===== src/rtl/cal_gen.sv =====
// cal_gen -- calibration square-wave generator.
//
// Produces a registered square wave on `cal` whose half-period is (P+1)
// clk_sys cycles. P is the active divider, reloaded from a shadow register
// at start and at every full-period boundary (end of the low phase), so a
// new divider written with cal_load mid-period takes effect cleanly on the
// next period. When cal_load coincides with a reload, the incoming
// cal_para is used directly.
//
// Optional feature macro: CAL_GEN_BURST_EN
//   defined   -> cal_mode=1 runs a burst of cal_burst full periods, then
//                returns to IDLE with a one-cycle cal_done pulse.
//   undefined -> every start is continuous; cal_mode/cal_burst are ignored
//                and cal_done is tied low.
//
// Ports:
//   clk_sys    in   single clock, rising edge
//   rst        in   synchronous active-high reset
//   cal_load   in   strobe: latch cal_para into the shadow divider
//   cal_para   in   [DIV_W] half-period minus one
//   cal_mode   in   0 = continuous, 1 = burst (sampled at start)
//   cal_burst  in   [CNT_W] burst length in full periods (sampled at start)
//   cal_start  in   start strobe (ignored while running)
//   cal_stop   in   abort strobe (wins over cal_start)
//   cal        out  square wave
//   cal_busy   out  high while running
//   cal_done   out  one-cycle pulse at burst completion
module cal_gen #(
    parameter int DIV_W = 6,
    parameter int CNT_W = 8
) (
    input  logic             clk_sys,
    input  logic             rst,
    input  logic             cal_load,
    input  logic [DIV_W-1:0] cal_para,
    input  logic             cal_mode,
    input  logic [CNT_W-1:0] cal_burst,
    input  logic             cal_start,
    input  logic             cal_stop,
    output logic             cal,
    output logic             cal_busy,
    output logic             cal_done
);

    localparam logic [0:0] IDLE = 1'b0;
    localparam logic [0:0] RUN  = 1'b1;

    logic [0:0]       state;
    logic [DIV_W-1:0] shadow;
    logic [DIV_W-1:0] p_div;
    logic [DIV_W-1:0] div_cnt;
    logic [DIV_W-1:0] next_para;
    logic             start_ok;
    logic             at_limit;
    logic             period_end;
    logic             burst_empty;
    logic             burst_last;

    // Reload source: a coincident cal_load bypasses the shadow register.
    assign next_para  = cal_load ? cal_para : shadow;
    assign start_ok   = (state == IDLE) && cal_start && !cal_stop;
    assign at_limit   = (div_cnt == p_div);
    assign period_end = (state == RUN) && at_limit && !cal;

`ifdef CAL_GEN_BURST_EN
    logic [CNT_W-1:0] pcnt;
    logic             burst_run;
    logic             done_r;

    assign cal_done    = done_r;
    // A zero-length burst never enters RUN; it only pulses cal_done.
    assign burst_empty = cal_mode && (cal_burst == '0);
    // The counter would reach zero at this boundary: the burst is over.
    assign burst_last  = burst_run && (pcnt == CNT_W'(1));

    always_ff @(posedge clk_sys) begin
        if (rst) begin
            pcnt      <= '0;
            burst_run <= 1'b0;
            done_r    <= 1'b0;
        end else begin
            done_r <= 1'b0;
            if (start_ok) begin
                if (burst_empty) begin
                    done_r <= 1'b1;
                end else begin
                    burst_run <= cal_mode;
                    pcnt      <= cal_burst;
                end
            end else if ((state == RUN) && cal_stop) begin
                burst_run <= 1'b0;
                pcnt      <= '0;
            end else if (period_end && burst_run) begin
                if (burst_last) begin
                    done_r    <= 1'b1;
                    burst_run <= 1'b0;
                    pcnt      <= '0;
                end else begin
                    pcnt <= pcnt - CNT_W'(1);
                end
            end
        end
    end
`else
    logic unused_burst_inputs;

    assign unused_burst_inputs = cal_mode ^ (^cal_burst);
    assign cal_done            = 1'b0;
    assign burst_empty         = 1'b0;
    assign burst_last          = 1'b0;
`endif

    always_ff @(posedge clk_sys) begin
        if (rst) begin
            state    <= IDLE;
            cal      <= 1'b0;
            cal_busy <= 1'b0;
            shadow   <= '0;
            p_div    <= '0;
            div_cnt  <= '0;
        end else begin
            if (cal_load) begin
                shadow <= cal_para;
            end
            if (state == IDLE) begin
                if (start_ok && !burst_empty) begin
                    state    <= RUN;
                    cal      <= 1'b1;
                    cal_busy <= 1'b1;
                    p_div    <= next_para;
                    div_cnt  <= '0;
                end
            end else begin
                if (cal_stop) begin
                    state    <= IDLE;
                    cal      <= 1'b0;
                    cal_busy <= 1'b0;
                    div_cnt  <= '0;
                end else if (at_limit) begin
                    div_cnt <= '0;
                    if (cal) begin
                        cal <= 1'b0;
                    end else if (burst_last) begin
                        state    <= IDLE;
                        cal_busy <= 1'b0;
                    end else begin
                        // Full-period boundary: start next high phase with
                        // the freshest divider value.
                        cal   <= 1'b1;
                        p_div <= next_para;
                    end
                end else begin
                    div_cnt <= div_cnt + DIV_W'(1);
                end
            end
        end
    end

endmodule

===== config.mk =====
export PLATFORM = asap7
export DESIGN_NAME = cal_gen
export DESIGN_NICKNAME = d
export VERILOG_FILES = /design/src/rtl/cal_gen.sv
export SDC_FILE = /design/constraint.sdc
export NUM_CORES = 1
export LEC_CHECK = 0
export BUFFER_PORTS_ARGS = -buffer_cell BUFx2_ASAP7_75t_R
export CORE_MARGIN = 3
export CORE_UTILIZATION = 49
export CORNER = TC
export CTS_CLUSTER_DIAMETER = 15
export CTS_CLUSTER_SIZE = 24
export DETAILED_ROUTE_END_ITERATION = 10
export GPL_TIMING_DRIVEN = 0
export PLACE_DENSITY = 0.76
export SETUP_SLACK_MARGIN = 50.0
export SLEW_MARGIN = 20
export SYNTH_ARGS = -nofsm -noshare
export SYNTH_HDL_FRONTEND = slang
export SYNTH_SLANG_ARGS = --single-unit

===== constraint.sdc =====
# times in ps, capacitances in fF
create_clock -name clk_sys -period 250 [get_ports clk_sys]
set_clock_uncertainty 5 [all_clocks]
set_input_delay 37.5 -clock clk_sys [delete_from_list [all_inputs] [get_ports clk_sys]]
set_output_delay 37.5 -clock clk_sys [all_outputs]
set_load 3 [all_outputs]

==> summary.md, run 1 <==
| Metric | Value |
|---|---|
| CTS H-tree lvls | `1` |
| 1st-pass router iterations | `2` |
| Routed Antenna Nets | `0` |
| WP data required | `just under 300 ps` |
| Clock-pin slew on the worst setup and hold paths | `around 35 ps` |
| Cell variety after synth | `22` |
| CTS tree | `built` |
| Top Ports | `23` |
| Die width | `~12 um` |
| WHS | `between 15 and 20 ps` |
| Top cell type's share of synthesized area | `roughly two fifths` |
| M4 Track Usage GR | `~1.2%` |
| First-pass GRT wire length | `428 um` |
| Compound-Gate Fraction of Synth Area | `a little over a fifth` |
| Final hold vios | `0` |
| M4 wire len | `19 um` |
| Count leader, synth | `DFFHQNx1` |
| Total gr overflow | `0` |
| Crit share post-route | `between 90 and 100%` |
| Number of port buffers | `11` |
| CP endpoint kind | `register` |
| Placed inst area | `16.9 um^2` |
| Rel. slew slack | `86.1%` |
| Clk sink count | `21` |
| Number of max-cap violations | `0` |
| Asr flop ratio synth | `0%` |
| CP startpoint kind | `register` |
| Area leader, netlist | `DFFHQNx1` |
| Fin area | `18.2 um^2` |
| Worst r2r src | `div_cnt[4]` |
| Nets | `between 150 and 200` |
| WP data arrival | `290 ps` |
| Slew Limit Fails | `0` |
| Worst Min Path Start | `rst` |
| Worst Path Buf+Inv | `2` |
| Final core utilization | `65.1%` |
| Syn_nets | `between 100 and 150` |
| Sequential share of the synthesized area | `40.9%` |
| DP HPWL | `between 200 and 250 um` |
| CP startpoint | `div_cnt[4]` |
| Synth warnings | `1` |
| Final setup viols | `0` |
| Status | `finished clean` |
| Worst path max stage delay | `64 ps` |
| Largest family of logic cells by synthesized area | `simple AND/OR/NAND/NOR gates` |
| DR WL M3 | `between 100 and 150 um` |
| Post-Synthesis Cells | `121` |
| Wirelength per Cell | `1.42 um` |
| Adder-Cell Fraction of Synth Area | `0%` |
| Peak supply drop | `roughly 5.7 mV` |
| Layout area overhead | `21.8%` |
| All-Layer GR Usage | `about 2.4%` |
| Slew @ Worst Pin | `between 40 and 50 ps` |
| Clock Latency Late Sink | `47 ps` |
| WL final | `about 260 um` |
| DRT iter0 DRCs | `a little over 40` |
| Pin count of the biggest net entering global routing | `12` |
| Post-Syn Area | `between 10 and 15 um^2` |
| Most Used Layer, Global Route | `M2` |
| Slowest CP cell | `DFFHQNx1` |
| Setup repair after global routing missed its margin | `true` |
| Final worst path period need | `between 200 and 250 ps` |
| Routed via count | `1,068` |
| Clock buffer depth | `2` |
| Fmax | `roughly 4000 MHz` |
| Critical path's top delay family | `compound AO/OA/AOI/OAI gates` |
| Hold crit path type | `in2reg` |
| Die Y | `approximately 12 um` |
| Worst-path cell chain | `INVx1, AO22x1, OR4x1, BUFx3, OA21x2, AND3x1, AO21x1` |
| Power per Cell Area | `about 11,000 mW/mm^2` |
| Number of remaining DRC errors | `0` |
| XOR/XNOR share of the synthesized area | `under 10%` |
| Vias per std cell | `between 5 and 6` |
| Antenna Cells | `0` |
| Vias in the first global route | `a little over 1k` |
| Overall Power | `~200 uW` |
| Grt M2 use | `slightly above 5%` |
| Crit-path max FO | `6` |
| Starting Density | `approximately 53%` |
| GRT M3 Usage | `about 4.3%` |
| Root Buffer | `BUFx2` |
| Rows | `19` |
| Simple-gate share of the synthesized area | `21.8%` |
| Top FF cell, synth | `DFFHQNx1` |
| Kind of critical path | `reg2reg` |
| CTS buffer count | `3` |
| #FFs+latches synth | `21` |
| WL M2 | `106 um` |
| Mean area per synthesized cell | `around 0.12 um^2` |
| Ranking of synthesized cells by area | `DFFHQNx1, AND3x1, AO21x1` |
| Fraction of layout cells with a size suffix above 1 | `about two fifths` |
| Gp weighted congestion | `between 0.4 and 0.5` |
| Lkg Pwr | `between 15 and 20 nW` |
| Commonest cells post-synth | `DFFHQNx1, INVx1, AND3x1` |
| Die area | `about 130 um^2` |
| Core Area | `about 28 um^2` |
placed cells by master, fill, tap and decap left out, types with 2 or more instances in the layout:
master	n
AND2x4	3
AND3x1	12
AO21x1	11
AO22x1	3
BUFx2	26
BUFx3	9
DFFHQNx1	21
INVx1	17
NAND2x1	6
NOR2x1	5
OA211x2	8
OA21x2	4
OAI21x1	2
OR2x2	2
OR3x1	4
OR4x1	3
XNOR2x2	2
where the power goes:
group	leakage [nW]	total, mW	switching, mW	internal (mW)
combinational	11.8	0.0481	0.0234	0.0247
sequential	4.70	0.110	0.00314	0.107
clock	0.273	0.0460	0.0297	0.0164
stage by stage:
| step | cells | TNS [ps] | setup slack, ps |
|---|---|---|---|
| 2_1_floorplan | 121 | -5.69 | -5.69 |
| 3_3_place_gp | 170 | -20.7 | -16.7 |
| 3_5_place_dp | 170 | -22.4 | -17.7 |
| 4_1_cts | 180 | 0 | 0.0784 |
| 5_1_grt | 184 | -2.34 | -1.37 |
| 6_report | 184 | 0 | 2.15 |
tightest hold or removal path: cells and delay by family:
family,cells,cell delay (ps)
buffers and inverters,2,36
AND/OR/NAND/NOR,1,13
per-layer routing:
metal / vias up / share of wire [%]
M1: 445 / -
M2: 568 / 40
M3: 43 / 45
M4: 12 / 7.3
M5: 0 / 6.5
M6: 0 / 0
M7: - / 0
state kept, by name (all words and copies together), names as in the netlist:
signal	count
div_cnt	6
p_div	6
shadow	6
cal	1
cal_busy	1
state	1
final cells by class:
type	count	area (um^2)
buffer	11	0.875
clock buffer	4	0.292
fill	166	9.75
inverter	18	0.802
multi-input combinational	70	7.32
sequential	21	6.12
tap	38	1.11
tie	1	0.0437
timing repair buffer	21	1.66
final timing paths:
kind | slack, ps | end | depth (start not counted)
hold / removal | 16 | cal_busy | 3
setup reg to reg | 2 | p_div[2] | 7
hold reg to reg | 62 | cal_busy | 3
setup / recovery | 2 | p_div[2] | 7
kinds of logic after synthesis:
| family | count (synthesis) |
|---|---|
| AND/OR/NAND/NOR | 36 |
| AO/OA/AOI/OAI | 30 |
| buffers and inverters | 29 |
| flip-flops | 21 |
| XOR/XNOR | 4 |
| other | 1 |
what timing repair did:
item	CTS	global route
pin swaps	15	5
setup buffers	6	3
hold buffers	0	1
endpoints found under the hold margin	0	2
setup endpoints to repair	13	14
gates resized for setup	3	1
(Power assumes the default switching activity.)
==> run 2, diff against run 1 <==
- ABC_CLOCK_PERIOD_IN_PS: default -> 250
- CELL_PAD_IN_SITES_DETAIL_PLACEMENT: default -> 1
- CELL_PAD_IN_SITES_GLOBAL_PLACEMENT: default -> 1
- CORE_MARGIN: 3 -> 1
- CORE_UTILIZATION: 49 -> 38
- PLACE_DENSITY: 0.76 -> default
- PLACE_DENSITY_LB_ADDON: default -> 0.1
==> run 2 against run 1 <==
  * Sequential cell count unchanged
  * Via count increased by 0.66%
  * Critical path depth decreased by 1
==> summary.md, run 2 (synthesis gave the netlist of run 1 again) <==
| Metric | Value |
|---|---|
| Power per Cell Area | `11,700 mW/mm^2 (+4.2%)` |
| Die Y | `8.27 um (-28%)` |
| Number of max-cap violations | `0 (unchanged)` |
| Fin area | `18.9 um^2 (+3.4%)` |
| CP endpoint kind | `register` |
| Slew @ Worst Pin | `45.9 ps (+1.41 ps)` |
| Placed inst area | `17.1 um^2 (+1.0%)` |
| Vias in the first global route | `1,115 (+11%)` |
| Final core utilization | `51.1% (-14 points)` |
| Rel. slew slack | `85.7% (-0.44 points)` |
| 1st-pass router iterations | `2 (unchanged)` |
| Final hold vios | `0 (unchanged)` |
| Most frequent cells in the layout | `BUFx2, DFFHQNx1, INVx1` |
| Clock-pin slew on the worst setup and hold paths | `37 ps (+2 ps)` |
| Pin count of the biggest net entering global routing | `13 (+1)` |
| DRT iter0 DRCs | `19 (-54%)` |
| Dpl cells | `176 (+3.5%)` |
| CP startpoint kind | `register` |
| Non-Filler Instances | `193 (+4.9%)` |
| Setup repair after global routing missed its margin | `true` |
| CTS tree | `built` |
| WL M2 | `107 um (+0.94%)` |
| Die area | `68.5 um^2 (-48%)` |
| Layout area overhead | `26.0%` |
| Routed via count | `1,075 (+0.66%)` |
| Biggest regs | `div_cnt x6, p_div x6, shadow x6` |
| Crit share post-route | `99.6% (+0.46 points)` |
| Die width | `8.27 um (-28%)` |
| Final worst path period need | `249 ps (+1.15 ps)` |
| Top Metal Used | `M5` |
| Nets | `170 (+1.8%)` |
| Final setup viols | `0 (unchanged)` |
| Wirelength per Cell | `1.36 um (-4.3%)` |
| Lkg Pwr | `17.7 nW (+5.5%)` |
| Rows | `22 (+3)` |
| WL final | `263 um (+0.38%)` |
| Kind of critical path | `reg2reg` |
| CTS H-tree lvls | `1 (unchanged)` |
| Routed Antenna Nets | `0 (unchanged)` |
| WP data required | `297 ps (+5 ps)` |
| Total gr overflow | `0 (unchanged)` |
| Slew Limit Fails | `0 (unchanged)` |
| Setup TNS Final | `0 ps (unchanged)` |
| CTS buffer count | `3 (unchanged)` |
| Vias per std cell | `5.57 (-4.0%)` |
| WHS | `14.0 ps (-2.26 ps)` |
| Gp weighted congestion | `0.480 (+5.4%)` |
| First-pass GRT wire length | `458 um (+7.0%)` |
| Crit-path max FO | `3 (-3)` |
| Fraction of layout cells with a size suffix above 1 | `40.9% (+1.2 points)` |
| Overall Power | `220 uW (+7.8%)` |
| Peak supply drop | `3.04 mV (-46%)` |
| WP data arrival | `296 ps (+6 ps)` |
| Hold crit path type | `in2reg` |
| Most common cell after layout, fill and taps aside | `BUFx2` |
| Number of port buffers | `11 (unchanged)` |
| Clock Latency Late Sink | `48 ps (about the same)` |
| Top Ports | `23 (unchanged)` |
| Status | `finished clean` |
| M4 wire len | `15 um (-21%)` |
| Clk sink count | `21 (unchanged)` |
| Root Buffer | `BUFx2` |
| DR WL M3 | `130 um (+10%)` |
| Starting Density | `40.6% (-13 points)` |
| Clock buffer depth | `2 (unchanged)` |
| Pre-CTS setup slack | `-19.3 ps (-1.64 ps)` |
| Core Area | `36.9 um^2 (+32%)` |
| Antenna Cells | `0 (unchanged)` |
| DP HPWL | `197 um (-4.9%)` |
| Number of remaining DRC errors | `0 (unchanged)` |
| All-Layer GR Usage | `5.33% (+2.9 points)` |
| Fmax | `4020 MHz (-0.46%)` |
| Setup ws final | `0.999 ps (-1.15 ps)` |
==> run 2: cell count changes in the layout (fill, tap and decap cells not counted), sizes merged <==
cell / before / now
BUF: 36 / 39
==> run 2: cell type report <==
type	count	area, um^2
tie	1	0.0437
tap	44	1.28
fill	268	18.0
multi-input combinational	70	7.30
sequential	21	6.12
clock buffer	4	0.423
timing repair buffer	24	1.98
inverter	18	0.816
buffer	11	0.875
==> run 2: what timing repair did <==
item | CTS | global route
setup endpoints to repair | 13 | 15
hold buffers | 1 | 0
resized for setup | 2 | 2
endpoints found under the hold margin | 2 | 0
setup buffers | 11 | 1
pin swaps | 10 | 3
==> run 2: report_power, final <==
| part | switching [mW] | internal, mW |
|---|---|---|
| registers | 0.00324 | 0.107 |
| logic | 0.0237 | 0.0254 |
| clock network | 0.0318 | 0.0292 |
| total | 0.0587 | 0.162 |
==> run 2: per-layer routing <==
metal,up-vias,track usage [%]
M7,-,0
M6,0,0
M5,0,2.58
M4,10,1.54
M3,46,11.0
M2,568,10.8
M1,451,-
==> run 2: path summary, 6_finish.rpt <==
| kind | startpoint | endpoint | slack [ps] | cells after the start |
|---|---|---|---|---|
| setup / recovery | div_cnt[4] | div_cnt[2] | 1 | 6 |
| setup reg to reg | div_cnt[4] | div_cnt[2] | 1 | 6 |
| hold / removal | rst | cal_busy | 14 | 3 |
| hold reg to reg | cal_busy | cal_busy | 61 | 3 |
==> run 2: critical path, stage by stage (launching register included) <==
cell	delay [ps]
DFFHQNx1	64
INVx1	14
AO22x1	27
OR4x1	41
OA211x2	36
OA211x2	37
OR3x1	29
